==> src/rtl/uart_pkg.sv <==
// Shared constants for the buffered UART transmitter: parity modes, FSM
// state encoding and the baud divider calculation.
package uart_pkg;

    localparam int PARITY_NONE = 0;
    localparam int PARITY_ODD  = 1;
    localparam int PARITY_EVEN = 2;

    localparam logic [2:0] ST_IDLE   = 3'd0;
    localparam logic [2:0] ST_START  = 3'd1;
    localparam logic [2:0] ST_DATA   = 3'd2;
    localparam logic [2:0] ST_PARITY = 3'd3;
    localparam logic [2:0] ST_STOP   = 3'd4;

    // Rounded integer divider so the bit period error stays under half a clock.
    function automatic int baud_div(input int clk_hz, input int baud);
        return (clk_hz + baud / 2) / baud;
    endfunction

endpackage

==> src/rtl/uart_tx_fifo.sv <==
// Synchronous word FIFO with flush, occupancy count, full/empty flags and a
// registered overflow pulse for writes attempted while full.
module uart_tx_fifo #(
    parameter int WIDTH = 8,
    parameter int DEPTH = 16
) (
    input  logic                     clk_i,
    input  logic                     rst_i,
    input  logic                     wr_en_i,
    input  logic [WIDTH-1:0]         wr_data_i,
    input  logic                     rd_en_i,
    input  logic                     flush_i,
    output logic [WIDTH-1:0]         rd_data_o,
    output logic                     full_o,
    output logic                     empty_o,
    output logic [$clog2(DEPTH):0]   count_o,
    output logic                     overflow_o
);

    localparam int AW = $clog2(DEPTH);
    localparam logic [AW:0] FULL_CNT = DEPTH[AW:0];

    logic [WIDTH-1:0] mem_q [DEPTH];
    logic [AW-1:0]    wr_ptr_q, wr_ptr_d;
    logic [AW-1:0]    rd_ptr_q, rd_ptr_d;
    logic [AW:0]      count_q, count_d;
    logic             ovf_q, ovf_d;
    logic             push, pop;

    assign full_o     = (count_q == FULL_CNT);
    assign empty_o    = (count_q == '0);
    assign count_o    = count_q;
    assign overflow_o = ovf_q;
    assign rd_data_o  = mem_q[rd_ptr_q];

    // Flush wins over both ports; full is judged before any same-cycle pop.
    assign push = wr_en_i && !full_o && !flush_i;
    assign pop  = rd_en_i && !empty_o && !flush_i;

    always_comb begin
        wr_ptr_d = wr_ptr_q;
        rd_ptr_d = rd_ptr_q;
        count_d  = count_q;
        ovf_d    = wr_en_i && full_o;
        if (flush_i) begin
            wr_ptr_d = '0;
            rd_ptr_d = '0;
            count_d  = '0;
        end else begin
            if (push) wr_ptr_d = wr_ptr_q + AW'(1);
            if (pop)  rd_ptr_d = rd_ptr_q + AW'(1);
            case ({push, pop})
                2'b10:   count_d = count_q + (AW+1)'(1);
                2'b01:   count_d = count_q - (AW+1)'(1);
                default: count_d = count_q;
            endcase
        end
    end

    always_ff @(posedge clk_i) begin
        if (rst_i) begin
            wr_ptr_q <= '0;
            rd_ptr_q <= '0;
            count_q  <= '0;
            ovf_q    <= 1'b0;
        end else begin
            wr_ptr_q <= wr_ptr_d;
            rd_ptr_q <= rd_ptr_d;
            count_q  <= count_d;
            ovf_q    <= ovf_d;
        end
    end

    always_ff @(posedge clk_i) begin
        if (push) mem_q[wr_ptr_q] <= wr_data_i;
    end

endmodule

==> src/rtl/uart_tx_framed.sv <==
// Buffered UART transmitter: FIFO feeding a framing FSM with its own baud
// counter; frames with configurable data width, parity and stop bits.
module uart_tx_framed
    import uart_pkg::*;
#(
    parameter int CLK_HZ     = 50_000_000,
    parameter int BAUD       = 921600,
    parameter int DATA_BITS  = 8,
    parameter int PARITY     = 0,
    parameter int STOP_BITS  = 1,
    parameter int FIFO_DEPTH = 16
) (
    input  logic                          CLOCK_50M,
    input  logic                          RST,
    input  logic                          Wr_En,
    input  logic [DATA_BITS-1:0]          Wr_Data,
    input  logic                          Flush,
    output logic                          Full,
    output logic                          Empty,
    output logic [$clog2(FIFO_DEPTH):0]   Fifo_Count,
    output logic                          Overflow,
    output logic                          Busy,
    output logic                          Tx_Done_Sig,
    output logic                          Tx_Pin
);

    localparam int DIV = baud_div(CLK_HZ, BAUD);
    localparam int BW  = $clog2(DIV + 1);
    localparam logic [BW-1:0] BAUD_LAST = BW'(DIV - 1);
    localparam logic [3:0]    DATA_LAST = 4'(DATA_BITS - 1);
    localparam logic [3:0]    STOP_LAST = 4'(STOP_BITS - 1);

    logic [2:0]           state_q, state_d;
    logic [BW-1:0]        baud_q, baud_d;
    logic [3:0]           bit_q, bit_d;
    logic [DATA_BITS-1:0] shift_q, shift_d;
    logic                 par_q, par_d;
    logic                 tx_q, tx_d;
    logic                 done_q, done_d;

    logic                 pop;
    logic                 fifo_empty;
    logic [DATA_BITS-1:0] fifo_data;
    logic                 bit_end;
    logic                 load_ok;

    function automatic logic parity_bit(input logic [DATA_BITS-1:0] d);
        return (PARITY == PARITY_ODD) ? ~^d : ^d;
    endfunction

    uart_tx_fifo #(
        .WIDTH (DATA_BITS),
        .DEPTH (FIFO_DEPTH)
    ) u_fifo (
        .clk_i      (CLOCK_50M),
        .rst_i      (RST),
        .wr_en_i    (Wr_En),
        .wr_data_i  (Wr_Data),
        .rd_en_i    (pop),
        .flush_i    (Flush),
        .rd_data_o  (fifo_data),
        .full_o     (Full),
        .empty_o    (fifo_empty),
        .count_o    (Fifo_Count),
        .overflow_o (Overflow)
    );

    assign Empty       = fifo_empty;
    assign Busy        = (state_q != ST_IDLE);
    assign Tx_Done_Sig = done_q;
    assign Tx_Pin      = tx_q;

    assign bit_end = (baud_q == BAUD_LAST);
    // A word being flushed this cycle must not be started either.
    assign load_ok = !fifo_empty && !Flush;

    always_comb begin
        state_d = state_q;
        baud_d  = baud_q + BW'(1);
        bit_d   = bit_q;
        shift_d = shift_q;
        par_d   = par_q;
        done_d  = 1'b0;
        pop     = 1'b0;
        case (state_q)
            ST_IDLE: begin
                baud_d = '0;
                if (load_ok) begin
                    pop     = 1'b1;
                    shift_d = fifo_data;
                    par_d   = parity_bit(fifo_data);
                    bit_d   = '0;
                    state_d = ST_START;
                end
            end
            ST_START: begin
                if (bit_end) begin
                    baud_d  = '0;
                    bit_d   = '0;
                    state_d = ST_DATA;
                end
            end
            ST_DATA: begin
                if (bit_end) begin
                    baud_d  = '0;
                    shift_d = shift_q >> 1;
                    if (bit_q == DATA_LAST) begin
                        bit_d   = '0;
                        state_d = (PARITY != PARITY_NONE) ? ST_PARITY : ST_STOP;
                    end else begin
                        bit_d = bit_q + 4'd1;
                    end
                end
            end
            ST_PARITY: begin
                if (bit_end) begin
                    baud_d  = '0;
                    bit_d   = '0;
                    state_d = ST_STOP;
                end
            end
            ST_STOP: begin
                if (bit_end) begin
                    baud_d = '0;
                    if (bit_q == STOP_LAST) begin
                        done_d = 1'b1;
                        bit_d  = '0;
                        // Chain straight into the next start bit when work is queued.
                        if (load_ok) begin
                            pop     = 1'b1;
                            shift_d = fifo_data;
                            par_d   = parity_bit(fifo_data);
                            state_d = ST_START;
                        end else begin
                            state_d = ST_IDLE;
                        end
                    end else begin
                        bit_d = bit_q + 4'd1;
                    end
                end
            end
            default: begin
                baud_d  = '0;
                bit_d   = '0;
                state_d = ST_IDLE;
            end
        endcase
    end

    // Line level follows the current state, so the pin lags the FSM by one clock.
    always_comb begin
        tx_d = 1'b1;
        case (state_q)
            ST_START:  tx_d = 1'b0;
            ST_DATA:   tx_d = shift_q[0];
            ST_PARITY: tx_d = par_q;
            default:   tx_d = 1'b1;
        endcase
    end

    always_ff @(posedge CLOCK_50M) begin
        if (RST) begin
            state_q <= ST_IDLE;
            baud_q  <= '0;
            bit_q   <= '0;
            tx_q    <= 1'b1;
            done_q  <= 1'b0;
        end else begin
            state_q <= state_d;
            baud_q  <= baud_d;
            bit_q   <= bit_d;
            tx_q    <= tx_d;
            done_q  <= done_d;
        end
    end

    always_ff @(posedge CLOCK_50M) begin
        shift_q <= shift_d;
        par_q   <= par_d;
    end

endmodule

==> config.mk <==
export PLATFORM = asap7
export DESIGN_NAME = uart_tx_framed
export DESIGN_NICKNAME = d
export VERILOG_FILES = /design/src/rtl/uart_pkg.sv /design/src/rtl/uart_tx_fifo.sv /design/src/rtl/uart_tx_framed.sv
export SDC_FILE = /design/constraint.sdc
export NUM_CORES = 1
export LEC_CHECK = 0
export BUFFER_PORTS_ARGS = -buffer_cell BUFx2_ASAP7_75t_R
export CORE_AREA = 1.2 1.2 23 16.7
export CORNER = TC
export CTS_CLUSTER_DIAMETER = 30
export DETAILED_ROUTE_END_ITERATION = 10
export DIE_AREA = 0 0 24.2 17.9
export PLACE_DENSITY_LB_ADDON = 0.12
export SLEW_MARGIN = 20
export SYNTH_ARGS = -nofsm -noshare
export SYNTH_HDL_FRONTEND = slang
export SYNTH_SLANG_ARGS = --single-unit
==> constraint.sdc <==
# times in ps, capacitances in fF
create_clock -name CLOCK_50M -period 320 [get_ports CLOCK_50M]
set_input_delay 32 -clock CLOCK_50M [delete_from_list [all_inputs] [get_ports CLOCK_50M]]
set_output_delay 32 -clock CLOCK_50M [all_outputs]
set_load 5 [all_outputs]
==> metrics.cfg, run 1 <==
[detailed_routing]
drt-vias-per-instance=7.22
drcViolationCount=0
ant_nets=0
drt_wl_total_um=2660
via_count=7826
detail_route.wl_per_cell_um=2.45
dr.pass1.iters=4
drt_iter0_markers=179

[place]
numPortBuffers=22
gp_routability_congestion=0.549
pre_cts_ws_ps=-44.1
cell_area_placed_sq_um=123
hpwl_after_detailed_placement_um=1730

[synth]
post_synthesis_cell_type_with_the_largest_combined_area=DFFHQNx1
synth_top_flop_cell=DFFHQNx1
ys_seq_area_frac=0.431
synth_cell_types=33
synthesized_area_per_cell_sq_um=0.130
post_synth_inst_count=886
synth.yosys.warnings=1
synthArstFlopShare=0
mappedNetlistNets=899
synth_top_cells_by_area=DFFHQNx1, AO21x1, NOR2x1
synth_top_cell_area_share=0.431
synth.ff_latch_count=170
synth_area_sq_um=115

[setup_path]
reg2reg_setup_slack_ps=-41
worst-path-max-fanout=28
timing.critical_path.max_delay_family=compound AO/OA/AOI/OAI gates
worstPathArrival_ps=426
worst_r2r_endpoint=par_q
worst_path_max_delay_cell=DFFHQNx2
rr_worst_depth=10
crit_path_end_kind=flop
path_class=flop to flop
crit_path_start_kind=flop
timing.critical_path.slowest_cell_delay_ps=72
critPathRequiredTime_ps=385
path_cells=BUFx12f > AND2x2 > AO21x1 > AO22x1 > NOR2x1 > AO21x1 > XNOR2x2 > XNOR2x2 > XNOR2x1 > OA21x2
crit_buf_inv=1

[power_and_ir_drop]
comb_power_share=0.189
internal_power_uw=1400
clkPwrFrac=0.412
seq_power_share=0.399
total_power_divided_by_cell_area_mw_per_mm2=13600
power_leakage_uw=0.149
switching_share=0.251
peakVddDrop_mv=5.60
total_switching_power_uw=469

[worst_hold_path]
min_from=Wr_Data[2]
min_to=u_fifo.mem_q[2][2]
hold_path.class=input pin to flop
hold-path-cell-count=2

[clock_network]
cts.htree.levels=4
cts-root-buf=BUFx8
path_clk_slew_ps=13
cts_num_sinks=170
clk_latency_ps=83
cts-root-to-sink-buffers=2
tritoncts=done
cts_made_buffers=17

[timing]
fin_skew_ps=10.0
finalWorstSetupSlack_ps=-40.5
relSlewSlack=0.691
layout_worst_path_cycle_share=1.13
final.setup.tns_ps=-446
timing.final.max_slew_violations=0
max_slew.worst_pin.slew_ps=98.8
setup_viol=65
achievable-frequency_mhz=2770
post-route-min-period_ps=361
grt_setup_unrepaired=yes
final_hold_viol_count=0

[cells_and_area]
nNetsFinal=972
antenna_cells=0
final_cell_area_sq_um=137
syn_to_final_growth_pct=19.2
final_layout_size_suffix_gt1_frac=0.359

[floorplan]
initial_core_utilization=0.351
core_area_sq_um=328
dieHeight_um=17.9
floorplan.die.width_um=24.2
std_cell_rows=56
pin_count=23
die_area_sq_um=433

[flow_run]
max_cap_violation_count=0

[outcome]
outcome=complete, but fails checks
violations=negative setup slack

[grt]
global_route_congestion_overflow_total=0
wire_length_of_the_first_global_routing_pass_um=3880
grt_start_max_net_pins=29
first_global_vias=6878
grt_util_all_layers=0.0724

[area by class of cell]
| class | instances | area (sq um) |
|---|---|---|
| well taps | 112 | 3.27 |
| clock buffers | 27 | 7.42 |
| inverters | 39 | 1.81 |
| fillers | 1559 | 191 |
| repair buffers | 116 | 12.3 |
| multi-input cells | 615 | 62.4 |
| flip-flops and latches | 170 | 49.6 |
| clock inverters | 5 | 0.437 |
[cells in the final DEF (no fill, tap or decap), drive strengths merged, types with 5 or more instances in the layout]
cell    synthesis  routed
AOI22          16      16
BUF            62     143
DFFHQN        170     170
AND3           32      32
AND2           95      95
XNOR2          12      12
OA21           17      17
OR2             5       5
NOR2          149     149
AO21          207     207
AO22           16      16
INV            39      44
AND4            7       7
NAND2          16      16
AO221           8       8
OR3            12      12
[repair_timing]
action	CTS	global route
gates cloned	3	7
endpoints found under the setup margin	29	102
hold buffers	4	1
pin swaps	6	15
resized for setup	13	82
hold endpoints to repair	5	1
setup buffers	5	5
[worst max-delay path by stage]
stage / startpoint / cells past startpoint / to
2_1_floorplan: u_fifo.count_o[2] / 11 / u_fifo.count_o[4]
4_1_cts: flop / 10 / par_q
3_3_place_gp: flop / 11 / par_q
6_report: flop / 10 / par_q
3_5_place_dp: flop / 11 / par_q
5_1_grt: flop / 10 / par_q
[cell families after synthesis]
kind of cell / Yosys count / synth area share
AO/OA/AOI/OAI: 274 / 0.232
adder cells (fa/ha/maj): 1 / 0.00177
XOR/XNOR: 16 / 0.0224
buffers and inverters: 101 / 0.0586
AND/OR/NAND/NOR: 324 / 0.255
flip-flops: 170 / 0.431
[per-layer routing]
| metal | wire, um | track usage | vias up |
|---|---|---|---|
| M1 | - | - | 3113 |
| M2 | 1370 | 0.203 | 4378 |
| M3 | 1080 | 0.118 | 301 |
| M4 | 162 | 0.0200 | 34 |
| M5 | 39 | 0.0164 | 0 |
| M6 | 0 | 0 | 0 |
| M7 | 0 | 0 | - |
[power groups by stage]
stage	sequential, uW	combinational (uW)	clock (uW)
after floorplan	761	279	0
after global placement	761	345	0
after detailed placement	760	344	0
after CTS	743	349	779
after global routing	746	370	801
final	745	353	771
[sequential cells by signal, summed over array words and instances (netlist names), named ones only]
register and count:
Tx_Done_Sig 1, u_fifo.count_o 5, bit_q 4, u_fifo.mem_q 128, Tx_Pin 1, u_fifo.rd_ptr_q 4, u_fifo.overflow_o 1, shift_q 8
par_q 1, baud_q 6, state_q 3, u_fifo.wr_ptr_q 4
[stage by stage]
stage	std cells	hold slack [ps]	power, uW	utilization
detailed placement	1027	55.3	1100	0.373
global placement	1027	54.7	1110	0.373
CTS	1071	0.0509	1870	0.401
global route	1084	0.501	1920	0.418
floorplan	886	34.6	1040	-
finish	1084	3.85	1870	0.418
[cell usage after synthesis (12+ instances only)]
master	n
AO21x1	206
DFFHQNx1	170
NOR2x1	148
AND2x2	95
BUFx2	39
INVx1	38
AND3x1	32
BUFx3	20
OA21x2	17
AO22x1	16
AOI22x1	16
NAND2x1	16
OR3x1	12
Power figures use the tool's default switching activity.
==> run 2, diff against run 1 <==
Settings changed: CORE_AREA 1.2 1.2 23 16.7 to 1.2 1.2 19.5 14.2, DIE_AREA 0 0 24.2 17.9 to 0 0 20.7 15.4.
Clock period 320 ps to 305 ps, I/O delays scaled along.
==> metrics.cfg, run 2 (synthesized netlist as in run 1, its figures left out) <==
[outcome]
outcome=complete, but fails checks
violations=negative setup slack

[setup_path]
timing.critical_path.to=par_q
worst-path-max-fanout=7
reg2reg_setup_slack_ps=-57
timing.critical_path.slowest_cell_delay_ps=69
path_class=flop to flop
crit_path_start_kind=flop
worst_path_max_delay_cell=DFFHQNx2
path_cells=BUFx12f > BUFx4f > AND2x2 > AO21x1 > AOI22x1 > AND3x1 > AO21x1 > XNOR2x2 > XNOR2x2 > XNOR2x1 > OA21x2
worst_r2r_endpoint=par_q
worstPathArrival_ps=436
critPathRequiredTime_ps=379
crit_path_end_kind=flop
rr_worst_depth=11

[cells_and_area]
flip_flop_count_of_the_largest_register_after_layout=128
instances_no_fill=1088
syn_to_final_growth_pct=20.3
nNetsFinal=994
antenna_cells=0
mostFrequentLayoutCells=AO21x1, DFFHQNx1, NOR2x1
final_layout_size_suffix_gt1_frac=0.386
registers_with_the_highest_flip_flop_counts=u_fifo.mem_q (128), shift_q (8), baud_q (6)
largest-register=u_fifo.mem_q
final_common_cell=AO21x1

[timing]
relSlewSlack=0.683
fin_skew_ps=7.08
fin_worst_hold_slack_ps=6.42
final.setup.tns_ps=-1726
setup_viol=108
final_hold_viol_count=0
timing.final.max_slew_violations=0
layout_worst_path_cycle_share=1.19
grt_setup_unrepaired=yes
achievable-frequency_mhz=2760
finalWorstSetupSlack_ps=-57.4
post-route-min-period_ps=362
max_slew.worst_pin.slew_ps=101

[power_and_ir_drop]
seq_power_share=0.439
comb_power_share=0.224
peakVddDrop_mv=3.92
total_power_divided_by_cell_area_mw_per_mm2=12700
switching_share=0.278
internal_power_uw=1270
clkPwrFrac=0.337
total_switching_power_uw=490
power_leakage_uw=0.152

[floorplan]
pin_count=23
core_area_sq_um=232
die_area_sq_um=319
dieHeight_um=15.4
initial_core_utilization=0.497
floorplan.die.width_um=20.7
std_cell_rows=47

[place]
placed_cells_incl_taps=1009
numPortBuffers=22
gp_routability_congestion=0.588
hpwl_after_detailed_placement_um=1590
pre_cts_ws_ps=-48.7

[clock_network]
cts-root-buf=BUFx4
cts_made_buffers=17
path_clk_slew_ps=19
cts_num_sinks=170
cts.htree.levels=4
cts-root-to-sink-buffers=2
tritoncts=done
clk_latency_ps=89

[grt]
wire_length_of_the_first_global_routing_pass_um=3780
first_global_vias=7368
grt_util_all_layers=0.0923
grt_start_max_net_pins=17
global_route_congestion_overflow_total=0

[detailed_routing]
ant_nets=0
drt-vias-per-instance=7.41
drcViolationCount=0
via_count=8060
drt_iter0_markers=220
dr.pass1.iters=4
detail_route.wl_per_cell_um=2.29
drt_wl_total_um=2490

[flow_run]
max_cap_violation_count=0

[worst_hold_path]
min_from=Wr_Data[7]
hold_path.class=input pin to flop

[run 2: changes by cell type in the layout (fill, tap and decap cells not counted), moves of 9 or more]
| cell | before | now |
|---|---|---|
| BUFx16f | 16 | 0 |
| BUFx10 | 4 | 18 |
| BUFx2 | 28 | 38 |
| BUFx3 | 55 | 64 |
[run 2: worst min-delay path by stage]
stage,to,slack (ps),depth (start not counted)
final,u_fifo.mem_q[5][7],6,3
after CTS,u_fifo.mem_q[3][7],4,3
after floorplan,u_fifo.overflow_o,33,1
after detailed placement,u_fifo.overflow_o,54,2
after global routing,u_fifo.mem_q[14][7],2,3
after global placement,u_fifo.overflow_o,53,2
[run 2: worst max-delay path: cells and delay by family (launching register included)]
| kind | cells | cell delay [ps] |
|---|---|---|
| simple gates | 2 | 50 |
| buf+inv | 2 | 52 |
| xor+xnor | 3 | 90 |
| compound gates | 4 | 84 |
| flops | 1 | 69 |
[run 2: metrics by stage]
| step | power (uW) | cell area (sq um) | util |
|---|---|---|---|
| detailed placement | 1160 | 122 | 0.528 |
| floorplan | 1090 | 118 | - |
| global placement | 1150 | 122 | 0.528 |
| global route | 1800 | 138 | 0.598 |
| CTS | 1750 | 134 | 0.580 |
| finish | 1760 | 138 | 0.598 |
[run 2: final cells by class]
type                            count  area (sq um)
Fill cell                        1056          93.2
Sequential cell                   170          49.6
Clock buffer                       20          4.21
Inverter                           39          1.81
Multi-Input combinational cell    615          63.4
Clock inverter                     12          1.84
Tap cell                           94          2.74
Timing Repair Buffer              138          14.8
[run 2: power groups by stage]
stage	combinational [uW]	sequential, uW	clock (uW)
floorplan	293	798	0
global placement	357	796	0
detailed placement	361	796	0
CTS	381	774	597
global route	409	776	619
finish	394	774	595
[run 2: what timing repair did]
| action | 4_1_cts | 5_1_grt |
|---|---|---|
| cloned | 8 | 7 |
| endpoints found under the setup margin | 102 | 130 |
| gates resized for setup | 71 | 61 |
| hold buffers | 15 | 0 |
| hold endpoints to repair | 135 | 0 |
| pin swaps | 20 | 14 |
| setup buffers | 10 | 9 |
[run 2: metal layers]
layer  vias up  wire length [um]  GRT usage
M3         446              1140      0.171
M5           0                35     0.0180
M7           -                 0          0
M2        4417              1080      0.235
M1        3158                 -          -
M6           0                 0          0
M4          39               229     0.0267
==> run 3, diff against run 2 <==
Settings changed: CORE_AREA 1.2 1.2 19.5 14.2 to 1.2 1.2 20.2 14.7, DIE_AREA 0 0 20.7 15.4 to 0 0 21.4 15.9, SYNTH_HIERARCHICAL from default to 1, SYNTH_MINIMUM_KEEP_SIZE from default to 0.
==> metrics.cfg, run 3 <==
[outcome]
outcome=complete, but fails checks
violations=negative setup slack

[floorplan]
floorplan.die.width_um=21.4
dieHeight_um=15.9
initial_core_utilization=0.495
std_cell_rows=49
pin_count=23
die_area_sq_um=340
core_area_sq_um=251

[clock_network]
cts_made_buffers=17
cts-root-buf=BUFx4
cts.htree.levels=4
cts_num_sinks=170
tritoncts=done
path_clk_slew_ps=18
cts-root-to-sink-buffers=2
clk_latency_ps=87

[timing]
fin_skew_ps=6.84
post-route-min-period_ps=396
finalWorstSetupSlack_ps=-91.4
achievable-frequency_mhz=2520
setup_viol=33
relSlewSlack=0.614
timing.final.max_slew_violations=0
final_hold_viol_count=0
layout_worst_path_cycle_share=1.30
max_slew.worst_pin.slew_ps=124
grt_setup_unrepaired=yes

[setup_path]
critPathRequiredTime_ps=377
reg2reg_setup_slack_ps=-91
worst_r2r_endpoint=u_fifo/count_o[3]
worstPathArrival_ps=469
worst-path-max-fanout=5
critical_path_cell_count=15
timing.critical_path.slowest_cell_delay_ps=57
crit_path_end_kind=flop
cp-startpoint=baud_q[5]
rr_worst_depth=15
crit_path_start_kind=flop
worst_path_max_delay_cell=DFFHQNx1
crit-reg2reg-launch=baud_q[5]
crit_buf_inv=4
path_cells=NOR2x1 > AND5x2 > AO21x2 > NAND2x2 > INVx2 > INVx3 > NOR3x2 > AND2x4 > FAx1 > INVx1 > FAx1 > INVx1 > OR3x1 > AOI21x1 > OA21x2
path_class=flop to flop
timing.critical_path.max_delay_family=simple AND/OR/NAND/NOR gates

[synth]
synth_top_cell_area_share=0.399
synthesized_area_per_cell_sq_um=0.127
netlist_top_cells_count=DFFHQNx1, NAND2x1, INVx1
synthArstFlopShare=0
synth_cell_types=41
synth_area_sq_um=124
synth.ff_latch_count=170
synthMostInstantiatedCell=DFFHQNx1
synth_top_flop_cell=DFFHQNx1
synth.yosys.warnings=33
post_synthesis_cell_type_with_the_largest_combined_area=DFFHQNx1
ys_seq_area_frac=0.399
mappedNetlistNets=995
synth_top_cells_by_area=DFFHQNx1, NAND2x1, OA21x2
post_synth_inst_count=981

[cells_and_area]
registers_with_the_highest_flip_flop_counts=u_fifo/mem_q (128), shift_q (8), baud_q (6)
mostFrequentLayoutCells=DFFHQNx1, NAND2x1, BUFx3
multiInputGateArea_sq_um=63.6
instances_no_fill=1243
final_cell_area_sq_um=148
largest-register=u_fifo/mem_q
antenna_cells=0
nNetsFinal=1146
final-seq-area_sq_um=49.6
final_common_cell=DFFHQNx1
final_layout_size_suffix_gt1_frac=0.403
syn_to_final_growth_pct=19.3
flip_flop_count_of_the_largest_register_after_layout=128
fill_cells=1326

[grt]
grt_util_all_layers=0.0926
global_route_congestion_overflow_total=0
first_global_vias=7764
grt_start_max_net_pins=37
wire_length_of_the_first_global_routing_pass_um=3970

[flow_run]
max_cap_violation_count=0

[detailed_routing]
via_count=8932
drt-vias-per-instance=7.19
detail_route.wl_per_cell_um=2.13
drt_wl_total_um=2640
ant_nets=0
drcViolationCount=0
dr.pass1.iters=4
drt_iter0_markers=216

[place]
gp_routability_congestion=0.550
placed_cells_incl_taps=1174
hpwl_after_detailed_placement_um=1680
cell_area_placed_sq_um=136
numPortBuffers=22

[worst_hold_path]
min_from=Wr_Data[0]
min_to=u_fifo/mem_q[3][0]
hold_path.class=input pin to flop
hold-path-cell-count=3

[power_and_ir_drop]
total_power_divided_by_cell_area_mw_per_mm2=11700
power_leakage_uw=0.166
peakVddDrop_mv=5.62

==> run 3: how the worst max path moves through the flow <==
| stage | end | slack [ps] |
|---|---|---|
| after floorplan | u_fifo/count_o[3] | -137 |
| after detailed placement | u_fifo/count_o[3] | -93 |
| after global routing | u_fifo/count_o[3] | -108 |
| final | u_fifo/count_o[3] | -91 |
| after CTS | u_fifo/count_o[3] | -87 |
| after global placement | u_fifo/count_o[3] | -85 |
==> run 3: repair_timing <==
action,4_1_cts,5_1_grt
hold endpoints to repair,96,1
hold buffers,13,1
setup endpoints to repair,37,56
resized for setup,35,19
setup buffers,12,4
pin swaps,20,23
cloned,5,7
==> run 3: logic make-up (layout without fill, tap and decap cells) <==
kind of cell | after synthesis | after routing | synth area share
simple gates | 346 | 347 | 0.257
xor+xnor | 14 | 14 | 0.0182
compound gates | 270 | 270 | 0.227
flops | 170 | 170 | 0.399
fa+ha+maj | 2 | 2 | 0.00329
buf+inv | 179 | 342 | 0.0954
==> run 3: routing by layer <==
layer	vias up	global-route usage	wire, um
M1	3573	-	-
M4	42	0.0187	202
M2	4898	0.252	1260
M5	0	0.0187	42
M7	-	0	0
M3	419	0.162	1140
M6	0	0	0
==> run 3: per-stage QoR <==
stage / hold slack, ps / total power [uW] / util / setup TNS, ps / worst slack, ps
floorplan: 32.4 / 1000 / - / -842 / -137
global placement: 51.1 / 1070 / 0.543 / -900 / -85.0
detailed placement: 51.3 / 1070 / 0.543 / -932 / -93.3
CTS: 0.0878 / 1730 / 0.586 / -949 / -87.2
global route: 7.56 / 1770 / 0.591 / -1515 / -108
finish: 12.6 / 1730 / 0.591 / -1217 / -91.4
==> run 3: cell type report <==
class                      count  area share
clock inverter                 5     0.00266
inverter                     101      0.0307
clock buffer                  27      0.0399
tap                           98      0.0193
multi-input combinational    633       0.430
sequential                   170       0.335
timing repair buffer         209       0.143
==> run 3: report_power, final <==
part	internal, uW	switching (uW)
clock	412	257
sequential	738	31.4
combinational	165	125
==> run 3: tightest hold or removal path: stages <==
cell    delay, ps
BUFx2          15
BUFx2          35
OA21x2         31
